--- src/rtl/sad_pkg.sv ---
// Shared types and helpers for the SAD minimum-select datapath.
package sad_pkg;

    localparam int SAD_W_DEF = 12;

    // Sideband carried alongside each tree level.
    typedef struct packed {
        logic valid;
        logic last;
        logic ovf;
    } sad_tag_t;

    function automatic int clog2(input int value);
        int r;
        r = 0;
        while ((1 << r) < value) r++;
        return r;
    endfunction

    // Linear index to motion vector for a power-of-two grid width.
    function automatic int mv_x(input int idx, input int grid_w);
        return idx & (grid_w - 1);
    endfunction

    function automatic int mv_y(input int idx, input int grid_w);
        return idx >> clog2(grid_w);
    endfunction

endpackage

--- src/rtl/sad_min2.sv ---
// Combinational pairwise SAD minimum; a must be the lower-index side so ties keep a.
module sad_min2 #(
    parameter int SAD_W = 12,
    parameter int IDX_W = 4
) (
    input  logic [SAD_W-1:0] a_sad,
    input  logic [IDX_W-1:0] a_idx,
    input  logic [SAD_W-1:0] b_sad,
    input  logic [IDX_W-1:0] b_idx,
    output logic [SAD_W-1:0] min_sad,
    output logic [IDX_W-1:0] min_idx
);

    always_comb begin
        min_sad = a_sad;
        min_idx = a_idx;
        if (a_sad > b_sad) begin
            min_sad = b_sad;
            min_idx = b_idx;
        end
    end

endmodule

--- src/rtl/sad_min_select.sv ---
// Registered SAD comparator tree folded into a per-window running minimum,
// emitting best SAD, linear index and motion vector on a valid/ready port.
module sad_min_select
    import sad_pkg::*;
#(
    parameter int SAD_W     = SAD_W_DEF,
    parameter int NUM_CAND  = 16,
    parameter int GRID_W    = 4,
    parameter int MAX_BEATS = 4,
    parameter int IDX_W     = clog2(NUM_CAND * MAX_BEATS),
    parameter int MV_W_X    = clog2(GRID_W),
    parameter int MV_W_Y    = IDX_W - MV_W_X
) (
    input  logic                      clk,
    input  logic                      rst,
    input  logic                      in_valid,
    output logic                      in_ready,
    input  logic                      in_last,
    input  logic [NUM_CAND*SAD_W-1:0] in_sad,
    output logic                      out_valid,
    input  logic                      out_ready,
    output logic [SAD_W-1:0]          out_sad,
    output logic [IDX_W-1:0]          out_idx,
    output logic [MV_W_X-1:0]         out_mv_x,
    output logic [MV_W_Y-1:0]         out_mv_y,
    output logic                      out_ovf
);

    localparam int LVL    = clog2(NUM_CAND);
    localparam int NODES  = NUM_CAND - 1;
    localparam int BEAT_W = (MAX_BEATS > 1) ? clog2(MAX_BEATS) : 1;
    localparam int CNT_W  = clog2(MAX_BEATS + 1);

    logic adv;
    logic accept;
    logic out_valid_reg;

    assign adv       = !out_valid_reg || out_ready;
    assign in_ready  = rst && adv;
    assign accept    = in_valid && in_ready;
    assign out_valid = out_valid_reg;

    // Beat counter saturates at MAX_BEATS; that value marks an overflow beat.
    logic [CNT_W-1:0]  cnt_reg;
    logic              beat_ovf;
    logic [BEAT_W-1:0] beat_num;

    assign beat_ovf = (cnt_reg == CNT_W'(MAX_BEATS));
    assign beat_num = BEAT_W'(cnt_reg);

    always_ff @(posedge clk) begin
        if (!rst) begin
            cnt_reg <= '0;
        end else if (accept) begin
            if (in_last) begin
                cnt_reg <= '0;
            end else if (!beat_ovf) begin
                cnt_reg <= cnt_reg + 1'b1;
            end
        end
    end

    logic [SAD_W-1:0] leaf_sad [NUM_CAND];
    logic [LVL-1:0]   leaf_idx [NUM_CAND];

    generate
        for (genvar gi = 0; gi < NUM_CAND; gi++) begin : g_leaf
            assign leaf_sad[gi] = in_sad[gi*SAD_W +: SAD_W];
            assign leaf_idx[gi] = LVL'(gi);
        end
    endgenerate

    // Heap-ordered tree: node i has children 2i+1 / 2i+2, indices >= NODES are lanes.
    logic [SAD_W-1:0] min_sad      [NODES];
    logic [LVL-1:0]   min_idx      [NODES];
    logic [SAD_W-1:0] node_sad_reg [NODES];
    logic [LVL-1:0]   node_idx_reg [NODES];

    generate
        for (genvar gi = 0; gi < NODES; gi++) begin : g_node
            localparam int CA = 2 * gi + 1;
            logic [SAD_W-1:0] a_sad;
            logic [SAD_W-1:0] b_sad;
            logic [LVL-1:0]   a_idx;
            logic [LVL-1:0]   b_idx;

            if (CA >= NODES) begin : g_from_leaf
                assign a_sad = leaf_sad[CA-NODES];
                assign a_idx = leaf_idx[CA-NODES];
                assign b_sad = leaf_sad[CA-NODES+1];
                assign b_idx = leaf_idx[CA-NODES+1];
            end else begin : g_from_node
                assign a_sad = node_sad_reg[CA];
                assign a_idx = node_idx_reg[CA];
                assign b_sad = node_sad_reg[CA+1];
                assign b_idx = node_idx_reg[CA+1];
            end

            sad_min2 #(
                .SAD_W (SAD_W),
                .IDX_W (LVL)
            ) u_min2 (
                .a_sad   (a_sad),
                .a_idx   (a_idx),
                .b_sad   (b_sad),
                .b_idx   (b_idx),
                .min_sad (min_sad[gi]),
                .min_idx (min_idx[gi])
            );
        end
    endgenerate

    sad_tag_t          tag_reg  [LVL];
    logic [BEAT_W-1:0] beat_reg [LVL];

    always_ff @(posedge clk) begin
        if (!rst) begin
            for (int i = 0; i < NODES; i++) begin
                node_sad_reg[i] <= '0;
                node_idx_reg[i] <= '0;
            end
            for (int k = 0; k < LVL; k++) begin
                tag_reg[k]  <= '0;
                beat_reg[k] <= '0;
            end
        end else if (adv) begin
            for (int i = 0; i < NODES; i++) begin
                node_sad_reg[i] <= min_sad[i];
                node_idx_reg[i] <= min_idx[i];
            end
            tag_reg[0]  <= '{valid: accept, last: in_last, ovf: beat_ovf};
            beat_reg[0] <= beat_num;
            for (int k = 1; k < LVL; k++) begin
                tag_reg[k]  <= tag_reg[k-1];
                beat_reg[k] <= beat_reg[k-1];
            end
        end
    end

    sad_tag_t         tree_tag;
    logic [SAD_W-1:0] tree_sad;
    logic [IDX_W-1:0] tree_idx;

    assign tree_tag = tag_reg[LVL-1];
    assign tree_sad = node_sad_reg[0];
    assign tree_idx = IDX_W'({beat_reg[LVL-1], node_idx_reg[0]});

    logic             acc_active_reg;
    logic [SAD_W-1:0] acc_sad_reg;
    logic [IDX_W-1:0] acc_idx_reg;
    logic             acc_ovf_reg;
    logic             first_beat;
    logic             take;
    logic [SAD_W-1:0] fold_sad;
    logic [IDX_W-1:0] fold_idx;
    logic             fold_ovf;

    // Earlier beats win ties; overflow beats only raise the sticky flag.
    always_comb begin
        first_beat = !acc_active_reg;
        take       = !tree_tag.ovf && (first_beat || (tree_sad < acc_sad_reg));
        fold_sad   = take ? tree_sad : acc_sad_reg;
        fold_idx   = take ? tree_idx : acc_idx_reg;
        fold_ovf   = tree_tag.ovf || (!first_beat && acc_ovf_reg);
    end

    logic [SAD_W-1:0] out_sad_reg;
    logic [IDX_W-1:0] out_idx_reg;
    logic             out_ovf_reg;

    always_ff @(posedge clk) begin
        if (!rst) begin
            acc_active_reg <= 1'b0;
            acc_sad_reg    <= '0;
            acc_idx_reg    <= '0;
            acc_ovf_reg    <= 1'b0;
            out_valid_reg  <= 1'b0;
            out_sad_reg    <= '0;
            out_idx_reg    <= '0;
            out_ovf_reg    <= 1'b0;
        end else if (adv) begin
            out_valid_reg <= tree_tag.valid && tree_tag.last;
            if (tree_tag.valid) begin
                if (tree_tag.last) begin
                    out_sad_reg    <= fold_sad;
                    out_idx_reg    <= fold_idx;
                    out_ovf_reg    <= fold_ovf;
                    acc_active_reg <= 1'b0;
                end else begin
                    acc_sad_reg    <= fold_sad;
                    acc_idx_reg    <= fold_idx;
                    acc_ovf_reg    <= fold_ovf;
                    acc_active_reg <= 1'b1;
                end
            end
        end
    end

    assign out_sad  = out_sad_reg;
    assign out_idx  = out_idx_reg;
    assign out_ovf  = out_ovf_reg;
    assign out_mv_x = MV_W_X'(mv_x(int'(out_idx_reg), GRID_W));
    assign out_mv_y = MV_W_Y'(mv_y(int'(out_idx_reg), GRID_W));

endmodule

--- config.mk ---
export PLATFORM = asap7
export DESIGN_NAME = sad_min_select
export DESIGN_NICKNAME = d
export VERILOG_FILES = /design/src/rtl/sad_pkg.sv /design/src/rtl/sad_min2.sv /design/src/rtl/sad_min_select.sv
export SDC_FILE = /design/constraint.sdc
export NUM_CORES = 1
export LEC_CHECK = 0
export BUFFER_PORTS_ARGS = -buffer_cell BUFx2_ASAP7_75t_R
export CAP_MARGIN = 20
export CORE_ASPECT_RATIO = 0.9
export CORE_MARGIN = 2.5
export CORE_UTILIZATION = 40
export CORNER = BC
export DETAILED_ROUTE_END_ITERATION = 6
export GPL_TIMING_DRIVEN = 0
export PLACE_DENSITY = 0.66
export SYNTH_ARGS = -nofsm -noshare
export SYNTH_HDL_FRONTEND = slang
export SYNTH_SLANG_ARGS = --single-unit
--- constraint.sdc ---
# times in ps, capacitances in fF
create_clock -name clk -period 452 [get_ports clk]
set_clock_uncertainty 5 [all_clocks]
set_input_delay 22.6 -clock clk [delete_from_list [all_inputs] [get_ports clk]]
set_output_delay 22.6 -clock clk [all_outputs]
set_load 0.5 [all_outputs]
==> impl_summary.log, run 1 <==
INFO  metric run_status = completed
INFO  metric detailedRoute.firstIterationViolations = between 500 and 600
INFO  metric power_leakage = about 210 nW
INFO  metric overall_die_area = around 950 µm²
INFO  metric finalCriticalPeriod = between 300 and 400 ps
INFO  metric crit-reg2reg-launch = node_sad_reg[1][80]
INFO  metric worstHoldPathType = in2reg
INFO  metric rsz0062_at_grt = no
INFO  metric hpwl = 5.942 mm
INFO  metric final_hold_viol_count = 0
INFO  metric totalNegativeSetupSlack = 0 ps
INFO  metric drt_first_pass_iters = 4
INFO  metric cts_root_buf = BUFx8
INFO  metric peak_clock_frequency_supported_by_timing = between 3 and 4 GHz
INFO  metric power_density = 10530 mW/mm²
INFO  metric cpMostUsedCell = BUFx2
INFO  metric drt.antenna.violating_nets = 0
INFO  metric async_flop_share = 0
INFO  metric vias_per_cell = around 7.5
INFO  metric worst_min_path_start = in_sad[11]
INFO  metric worst-path-buf-inv = 4
INFO  metric h-tree-depth = 1
INFO  metric area.growth.synth_to_final = 21.74%
INFO  metric grt_start_max_net_pins = 26
INFO  metric cts_buffers = 17
INFO  metric die_width = between 30 and 40 µm
INFO  metric tritoncts_num_sinks = approximately 280
INFO  metric synth_area_leaders = DFFHQNx1 (30%), NAND2x1 (8.4%), OA211x2 (6.2%)
INFO  metric synthDistinctLibCells = between 40 and 50
INFO  metric fin_nets = roughly 3000
INFO  metric dp_slack = about 170 ps
INFO  metric critical_path_arrival = roughly 290 ps
INFO  metric path_max_fanout = 10
INFO  metric pin_count = 224
INFO  metric global_route_m4_usage = 0.03078
INFO  metric insertedDiodeCount = 0
INFO  metric synth_ff_type = DFFHQNx1
INFO  metric yosysTopAreaCell = DFFHQNx1
INFO  metric yosysWarnings = 3
INFO  metric ys_seq_area_frac = 0.3009
INFO  metric postCtsResizedCells = 0
INFO  metric kind_of_cell_adding_the_most_delay_to_the_critical_path = buffers and inverters
INFO  metric drv_cap = 0
INFO  metric vias = ~23000
INFO  metric clock_path_buffers = 3
INFO  metric number_of_flip_flops_under_the_largest_register_name = 180
INFO  metric first_global_vias = about 21000
INFO  metric totalWireLength = 7.597 mm
INFO  metric portion_of_the_clock_cycle_consumed_by_the_worst_path_in_the_final_layout = 0.7010
INFO  metric final_count_of_pins_violating_max_slew = 0
INFO  metric gr-usage-m3 = 0.1914
INFO  metric setup_viol = 0
INFO  metric critical_path.cell_chain = OR2x2 > BUFx2 > NAND2x1 > INVx1 > BUFx2 > BUFx2
INFO  metric starting_utilization_of_the_core_area = 0.4083
INFO  metric synthesis.nets = ~2400
INFO  metric final_layout_size_suffix_gt1_frac = 0.4716
INFO  metric worst_slew_pin_slew = 81.58 ps
INFO  metric rows = ~90
INFO  metric first_pass_grt_wire_length = between 10 and 15 mm
INFO  metric post_synth_instance_area = around 270 µm²
INFO  metric max_stage_delay = between 40 and 50 ps
INFO  metric slew-limit-headroom = 0.7450
INFO  metric worst_skew_pair.late_latency = around 68 ps
INFO  metric drc_errors = 0
INFO  metric tritoncts = done
INFO  metric layout_setup_ws = 135.2 ps
INFO  metric synth.ff_latch_count = ~280
INFO  metric global_route.overflow_total = 0
INFO  metric timing_worst_setup_path_type = reg2out
INFO  metric worstPathRequired = 424 ps
INFO  metric crit_path_end_kind = primary output
INFO  metric avgSynthCellArea = about 0.12 µm²
INFO  metric synth_instances = ~2200
INFO  metric worst_setup_path_start_kind = flop
INFO  metric routedWlPerCell = 2.484 µm
INFO  metric clkSlewWorstSetupHoldPaths = ~16 ps
INFO  metric gr-usage-all-layers = 0.09187
INFO  metric ir_drop = ~5.4 mV
INFO  metric io_buffer_count = 223
INFO  metric core_area = about 650 µm²
INFO  metric crit_start = out_valid
INFO  metric chipHeight = ~29 µm
INFO  metric grtUsagem2 = 0.1970
INFO  metric finalWeightedCongestion = roughly 0.61
INFO  metric critical_path.slowest_cell = DFFHQNx1
INFO  metric synth_top_area_share = 0.3009
INFO  metric globalRoute.busiestLayer = M2
[where the power goes]
part	switching [mW]	total [mW]	internal [mW]
sequential	0.135	1.25	1.11
clock	0.363	0.777	0.415
combinational	0.631	1.39	0.764
total	1.13	3.42	2.29
[through the flow]
step	hold slack (ps)	util	total power [mW]	std cells	instance area (µm²)
2_1_floorplan	26.14	-	2.366	2207	266.5
3_3_place_gp	30.35	0.4432	2.554	2653	289.3
3_5_place_dp	31.03	0.4432	2.566	2653	289.3
4_1_cts	0.001145	0.4971	3.404	3058	324.5
5_1_grt	1.638	0.4971	3.500	3058	324.5
6_report	2.231	0.4971	3.418	3058	324.5
[worst register-to-register path, stage delays in order, from the launching register on]
cell and delay (ps):
DFFHQNx1 55, XOR2x2 27, OR4x1 31, OR5x1 33, OR4x2 40, AOI21x1 39
AND4x1 28, OR3x2 13
[per-layer routing]
metal	routed length, µm	up-vias
M7	0	-
M2	2765	12311
M5	368	8
M1	-	8934
M4	836	260
M6	9	0
M3	3617	1445
[cells in the final DEF (no fill, tap or decap), types with 48 or more instances in the layout]
cell type,instances
AND2x2,50
AO21x1,68
AO22x1,50
AO32x1,95
BUFx2,706
DFFHQNx1,275
INVx1,338
NAND2x1,256
NOR2x1,48
OA211x2,141
OA21x2,152
OR2x2,73
OR3x1,131
XNOR2x2,64
XOR2x2,57
[area by class of cell]
| cell class | count | area, µm² |
|---|---|---|
| clock buffer | 23 | 6.430 |
| buffer | 121 | 9.156 |
| fill | 3262 | 328.2 |
| sequential | 275 | 80.19 |
| clock inverter | 6 | 1.341 |
| timing repair buffer | 599 | 43.67 |
| inverter | 338 | 14.78 |
| tap | 223 | 6.503 |
| multi-input combinational | 1473 | 162.4 |
[logic make-up after synthesis]
kind of cell / count (synthesis) / share of synthesized area
buf+inv: 459 / 0.08982
simple gates: 682 / 0.2329
fa+ha+maj: 17 / 0.008370
flops: 275 / 0.3009
xor+xnor: 129 / 0.07806
compound gates: 645 / 0.2900
[path summary, 6_finish.rpt]
| path | to | slack, ps | depth (start not counted) |
|---|---|---|---|
| worst min-delay path | node_sad_reg[0][95] | 2 | 5 |
| worst max register to register | node_idx_reg[0][24] | 171 | 7 |
| worst min register to register | node_idx_reg[0][25] | 31 | 1 |
| worst max-delay path | in_ready | 135 | 6 |
[cell usage after synthesis, drive strengths merged, types with 2 or more instances]
master / count
AND2: 50
AND3: 44
AND4: 15
AND5: 3
AO21: 68
AO211: 3
AO22: 50
AO221: 32
AO31: 10
AO32: 95
AOI21: 21
AOI211: 13
AOI22: 22
BUF: 121
DFFHQN: 275
INV: 338
MAJ: 17
NAND2: 256
NAND3: 12
NOR2: 48
NOR3: 2
OA21: 152
OA211: 141
OA22: 9
OA221: 4
OA31: 5
OAI21: 8
OAI22: 10
OR2: 73
OR3: 132
OR4: 22
OR5: 25
XNOR2: 72
XOR2: 57
[timing repair]
action / in CTS / in global routing
hold buffers: 376 / 0
endpoints found under the hold margin: 107 / 0
setup buffers: 0 / 0
Power figures use the tool's default switching activity.
==> inputs of run 2 (changes only) <==
Settings changed: ABC_AREA from default to 1, PLACE_DENSITY 0.66 to 0.68.
Clock period 452 ps to 270 ps, I/O delays scaled along.
==> run 2 against run 1 <==
  * Clock-buffer cell count up 3
  * Largest power group unchanged
  * Final cell count up 16%
  * First-iteration DRC count down 53%
  * Critical endpoint unchanged
==> impl_summary.log, run 2 <==
INFO  metric overall_die_area = just over 0.001 mm²
INFO  metric layout.cells.most_common_list = BUFx2 (939), OAI21x1 (409), INVx1 (372), NAND2x1 (327), DFFHQNx1 (275)
INFO  metric dp_slack = about 16 ps
INFO  metric clkSlewWorstSetupHoldPaths = approximately 18 ps
INFO  metric synth_comb_area_leader = compound AO/OA/AOI/OAI gates
INFO  metric worst_setup_path_start_kind = flop
INFO  metric cts_buffers = 17
INFO  metric max_stage_delay = ~36 ps
INFO  metric layout_setup_ws = ~12 ps
INFO  metric worst_skew_pair.late_latency = between 60 and 70 ps
INFO  metric core_area = roughly 700 µm²
INFO  metric cts_root_buf = BUFx8
INFO  metric worstHoldPathType = in2reg
INFO  metric finalWeightedCongestion = 0.5817
INFO  metric critical_path_arrival = ~240 ps
INFO  metric timing.hold.ws = between 4 and 5 ps
INFO  metric drv_cap = 0
INFO  metric worstPathRequired = ~250 ps
INFO  metric finalCriticalPeriod = between 200 and 300 ps
INFO  metric power_density = about 18000 mW/mm²
INFO  metric synth_top_area_share = 0.2783
INFO  metric starting_utilization_of_the_core_area = 0.4063
INFO  metric fraction_of_the_mapped_netlist_area_in_adder_cells = 0.02732
INFO  metric drc_errors = 0
INFO  metric number_of_flip_flops_under_the_largest_register_name = 180
INFO  metric setup_viol = 0
INFO  metric area.growth.synth_to_final = 27.10%
INFO  metric ir_drop = around 7.3 mV
INFO  metric vias = around 24000
INFO  metric totalNegativeSetupSlack = 0 ps
INFO  metric synth_area_leaders = DFFHQNx1 (28%), OAI21x1 (17%), NAND2x1 (9.9%)
INFO  metric io_buffer_count = ~220
INFO  metric die_width = 33.29 µm
INFO  metric synth_commonest_cells = OAI21x1 (409), INVx1 (372), NAND2x1 (327), DFFHQNx1 (275), NOR2x1 (192)
INFO  metric ys_seq_area_frac = 0.2783
INFO  metric yosys.area_share.xor_xnor = 0.07312
INFO  metric power_leakage = around 230 nW
INFO  metric h-tree-depth = 1
INFO  metric critical_path.slowest_cell = DFFHQNx1
INFO  metric synth_compound_area_frac = 0.2683
INFO  metric fillCellCount = between 3000 and 4000
INFO  metric avgSynthCellArea = roughly 0.12 µm²
INFO  metric routedWlPerCell = approximately 2.1 µm
INFO  metric pin_count = roughly 220
INFO  metric synth_instances = about 2400
INFO  metric path_max_fanout = 10
INFO  metric yosysMostFrequentCell = OAI21x1
INFO  metric placed_cell_area = between 300 and 400 µm²
INFO  metric rows = 93
INFO  metric final_count_of_pins_violating_max_slew = 0
INFO  metric hpwl = 5.693 mm
INFO  metric rsz0062_at_grt = no
INFO  metric synthesis.nets = between 2000 and 3000
INFO  metric yosysTopAreaCell = DFFHQNx1
INFO  metric fin_nets = 3514
INFO  metric post_synth_instance_area = a little under 300 µm²
INFO  metric chipHeight = approximately 30 µm
INFO  metric final_layout_size_suffix_gt1_frac = 0.4170
INFO  metric totalWireLength = roughly 7.4 mm
INFO  metric post_synth_and_or_nand_nor_area_fraction = 0.2619
INFO  metric synth.ff_latch_count = about 280
INFO  metric yosysWarnings = 3
INFO  metric grt_start_max_net_pins = 26
INFO  metric critical_path.cell_chain = BUFx2 > NOR2x2 > NOR2x1 > BUFx3 > BUFx3 > BUFx2
INFO  metric tritoncts_num_sinks = 275
INFO  metric drt_first_pass_iters = 4
INFO  metric vias_per_cell = about 6.6
INFO  metric cts_post_setup_buffers_inserted = 0
INFO  metric crit_path_end_kind = primary output
INFO  metric gr-usage-all-layers = 0.08569
INFO  metric first_global_vias = about 23000
INFO  metric insertedDiodeCount = 0
INFO  metric final_common_cell = BUFx2
INFO  metric finished_core_util = 0.5164
INFO  metric worst_slew_pin_slew = a little under 90 ps
INFO  metric peak_clock_frequency_supported_by_timing = slightly below 4 GHz
INFO  metric synth_ff_type = DFFHQNx1
INFO  metric drt.antenna.violating_nets = 0
INFO  metric first_pass_grt_wire_length = roughly 12 mm
INFO  metric synthDistinctLibCells = 33
INFO  metric detailedRoute.firstIterationViolations = about 270
INFO  metric async_flop_share = 0
INFO  metric clock_path_buffers = 3
INFO  metric run_status = completed
INFO  metric tritoncts = done
INFO  metric timing_worst_setup_path_type = reg2out
INFO  metric slew-limit-headroom = 0.7299
INFO  metric global_route.overflow_total = 0
INFO  metric portion_of_the_clock_cycle_consumed_by_the_worst_path_in_the_final_layout = 0.9546
INFO  metric finish.instance_area = 366.2 µm²
INFO  metric final_hold_viol_count = 0
==> run 2: cells by family (layout without fill, tap and decap cells) <==
kind of cell / Yosys count / count (layout)
flops: 275 / 275
simple gates: 809 / 809
buf+inv: 488 / 1380
compound gates: 671 / 671
fa+ha+maj: 60 / 60
xor+xnor: 131 / 131
==> run 2: path summary, 6_finish.rpt <==
kind | to | startpoint | cells after the start | slack, ps
worst max register to register | node_sad_reg[0][88] | out_valid | 10 | 12
worst min register to register | beat_reg[0][7] | beat_reg[0][5] | 1 | 30
worst max-delay path | in_ready | out_valid | 6 | 12
worst min-delay path | node_sad_reg[1][69] | in_sad[153] | 7 | 4
==> run 2: worst max-delay path, delay by kind of cell (launching register included) <==
kind	cells	cell delay, ps
flops	1	36
buf+inv	4	93
simple gates	2	37
==> run 2: layer usage <==
metal,global-route usage,wire [µm]
M2,0.1883,2788
M3,0.1841,3711
M4,0.02133,622
M5,0.01899,291
M6,0,0
M7,0,0
==> run 2: layout make-up <==
class | instances | area, µm² | share of cell area
Clock inverter | 2 | 0.4228 | 0.001155
Timing Repair Buffer | 864 | 62.99 | 0.1720
Buffer | 116 | 10.05 | 0.02743
Inverter | 372 | 16.27 | 0.04443
Sequential cell | 275 | 80.19 | 0.2190
Clock buffer | 26 | 7.742 | 0.02114
Tap cell | 233 | 6.794 | 0.01855
Multi-Input combinational cell | 1671 | 181.8 | 0.4964
==> run 2: repair_timing <==
action                     4_1_cts  5_1_grt
hold buffers                   585       56
gates resized for setup          2        5
setup endpoints to repair        1       39
hold endpoints to repair       126       29
cloned                           0        0
==> run 2: report_power, final <==
part	total [mW]	switching, mW	internal, mW
logic	2.93	1.55	1.37
clock network	1.40	0.578	0.823
registers	2.09	0.220	1.87
total	6.42	2.35	4.07
==> run 2: metrics by stage <==
| step | std cells | total power [mW] |
|---|---|---|
| final | 3559 | 6.418 |
| after global routing | 3559 | 6.595 |
| after CTS | 3503 | 6.391 |
| after detailed placement | 2890 | 4.802 |
| after global placement | 2890 | 4.771 |
| after floorplan | 2434 | 4.446 |
==> inputs of run 3 (changes only) <==
Settings changed: PLACE_DENSITY 0.68 to 0.66.
Clock period 270 ps to 260 ps, I/O delays scaled along.
==> run 3 against run 2 <==
  * Worst setup slack got worse by 3.8 ps
  * Global-route usage fell by 0.050 points
  * Flip-flop and latch count is the same
  * Register-to-register slack lost 4 ps
  * Largest power group unchanged
  * Wire length rose by 0.13%
==> impl_summary.log, run 3 (synthesis results as in run 2) <==
INFO  metric die_width = between 30 and 40 µm
INFO  metric peak_clock_frequency_supported_by_timing = between 3 and 4 GHz
INFO  metric finalWeightedCongestion = 0.5729
INFO  metric power_density = about 18000 mW/mm²
INFO  metric worst_setup_path_start_kind = flop
INFO  metric number_of_flip_flops_under_the_largest_register_name = 180
INFO  metric portion_of_the_clock_cycle_consumed_by_the_worst_path_in_the_final_layout = 0.9674
INFO  metric grt_start_max_net_pins = 25
INFO  metric destination_of_the_critical_timing_path = node_sad_reg[1][69]
INFO  metric finalCriticalPeriod = between 200 and 300 ps
INFO  metric multi_input_combinational_cell_area = 181.8 µm²
INFO  metric gr-usage-all-layers = 0.08519
INFO  metric crit_path_end_kind = flop
INFO  metric timing.rr.end = node_sad_reg[1][69]
INFO  metric rsz0062_at_grt = no
INFO  metric routedWlPerCell = about 2.1 µm
INFO  metric cts_buffers = 17
INFO  metric vias_per_cell = 6.589
INFO  metric drt.antenna.violating_nets = 0
INFO  metric first_global_vias = between 20000 and 25000
INFO  metric insertedDiodeCount = 0
INFO  metric area.growth.synth_to_final = 26.68%
INFO  metric power_switching_share = 0.3790
INFO  metric layout.cells.most_common_list = BUFx2 (948), OAI21x1 (409), INVx1 (372), NAND2x1 (327), DFFHQNx1 (275)
INFO  metric final_count_of_pins_violating_max_slew = 0
INFO  metric tritoncts_num_sinks = about 280
INFO  metric p_seq_frac = 0.338
INFO  metric cts_post_setup_buffers_inserted = 0
INFO  metric final_layout_size_suffix_gt1_frac = 0.4186
INFO  metric drc_errors = 0
INFO  metric detail_route.wirelength.m2 = 2.832 mm
INFO  metric tritoncts = done
INFO  metric io_buffer_count = between 200 and 250
INFO  metric clock_path_buffers = 3
INFO  metric crit-reg2reg-launch = out_valid
INFO  metric totalNegativeSetupSlack = 0 ps
INFO  metric h-tree-depth = 1
INFO  metric core_area = about 700 µm²
INFO  metric power_leakage = 229.5 nW
INFO  metric final_hold_viol_count = 0
INFO  metric global_route.overflow_total = 0
INFO  metric power.internal = between 3 and 4 mW
INFO  metric crit_start = out_valid
INFO  metric register_area = 80.19 µm²
INFO  metric worstPathRequired = 313 ps
INFO  metric critical_path_arrival = roughly 300 ps
INFO  metric cts_root_buf = BUFx8
INFO  metric drv_cap = 0
INFO  metric path_max_fanout = 10
INFO  metric timing_worst_setup_path_type = reg2reg
INFO  metric pin_count = about 220
INFO  metric vias = around 24000
INFO  metric drt_first_pass_iters = 4
INFO  metric regToRegSetupSlack = around 8.5 ps
INFO  metric p_switching = roughly 2.4 mW
INFO  metric report.power.total = between 6 and 7 mW
INFO  metric share_of_power_burned_in_the_clock_network = 0.189
INFO  metric setup_viol = 0
INFO  metric hpwl = 5.719 mm
INFO  metric fin_nets = between 3000 and 4000
INFO  metric fillCellCount = around 3500
INFO  metric m3_length = about 3.6 mm
INFO  metric overall_die_area = just over 0.001 mm²
INFO  metric ir_drop = roughly 6.8 mV
INFO  metric detailedRoute.firstIterationViolations = about 340
INFO  metric slew-limit-headroom = 0.7417
INFO  metric worstHoldPathType = in2reg
INFO  metric run_status = completed
INFO  metric worst_slew_pin_slew = just over 80 ps
INFO  metric starting_utilization_of_the_core_area = 0.4063
INFO  metric route.m4.wl = 618 µm
INFO  metric timing.hold.ws = slightly below 2 ps
INFO  metric final_common_cell = BUFx2
INFO  metric rows = just over 90
INFO  metric totalWireLength = 7.424 mm
INFO  metric chipHeight = approximately 30 µm
INFO  metric worst_skew_pair.late_latency = 66 ps
INFO  metric count_of_cells_along_the_worst_register_to_register_path = 10
INFO  metric power_frac_comb = 0.473
INFO  metric first_pass_grt_wire_length = 11.45 mm
INFO  metric clkSlewWorstSetupHoldPaths = roughly 15 ps
==> run 3: worst min-delay path by stage <==
stage | startpoint | to | depth (start not counted)
6_report | in_sad[134] | node_sad_reg[1][50] | 6
5_1_grt | in_sad[134] | node_sad_reg[1][50] | 6
4_1_cts | in_sad[169] | node_sad_reg[1][73] | 5
3_5_place_dp | in_sad[48] | node_sad_reg[1][12] | 3
3_3_place_gp | in_sad[48] | node_sad_reg[1][12] | 3
2_1_floorplan | in_sad[25] | node_sad_reg[1][1] | 2
==> run 3: through the flow <==
step	std cells	util	setup WS (ps)	area, µm²
6_report	3568	0.5147	8.483	365.0
3_5_place_dp	2890	0.4388	4.093	311.2
5_1_grt	3568	0.5147	1.639	365.0
4_1_cts	3501	0.5077	2.483	360.1
3_3_place_gp	2890	0.4388	4.932	311.2
2_1_floorplan	2434	-	35.04	288.1
==> run 3: routing by layer <==
| layer | vias up | share of wire | track usage |
|---|---|---|---|
| M1 | 9571 | - | - |
| M2 | 12661 | 0.38 | 0.1901 |
| M3 | 1077 | 0.49 | 0.1810 |
| M4 | 200 | 0.083 | 0.02091 |
| M5 | 0 | 0.044 | 0.01876 |
| M6 | 0 | 0 | 0 |
| M7 | - | 0 | 0 |
==> run 3: power by group through the flow <==
stage                     clock, mW  sequential (mW)  combinational (mW)
after detailed placement          0             2.21                2.77
after floorplan                   0             2.17                2.45
final                          1.21             2.17                3.03
after global routing           1.26             2.18                3.16
after global placement            0             2.21                2.75
after CTS                      1.22             2.17                3.00
==> run 3: area by class of cell <==
type / instances / area share
Multi-Input combinational cell: 1671 / 0.4980
Sequential cell: 275 / 0.2197
Timing Repair Buffer: 874 / 0.1745
Inverter: 372 / 0.04458
Buffer: 116 / 0.02764
Tap cell: 233 / 0.01861
Clock buffer: 22 / 0.01554
Clock inverter: 5 / 0.001398
==> run 3: critical path, stage by stage, from the launching register on <==
cell and delay [ps]:
DFFHQNx1 37, BUFx3 20, NOR2x2 17, NOR2x1 18
BUFx3 24, BUFx3 24, BUFx4 35, OAI21x1 11
BUFx2 16, OAI21x1 8, BUFx2 14
==> run 3: what timing repair did <==
item / CTS / global route
resized for setup: 4 / 4
setup endpoints to repair: 1 / 36
endpoints found under the hold margin: 123 / 52
hold buffers: 584 / 67
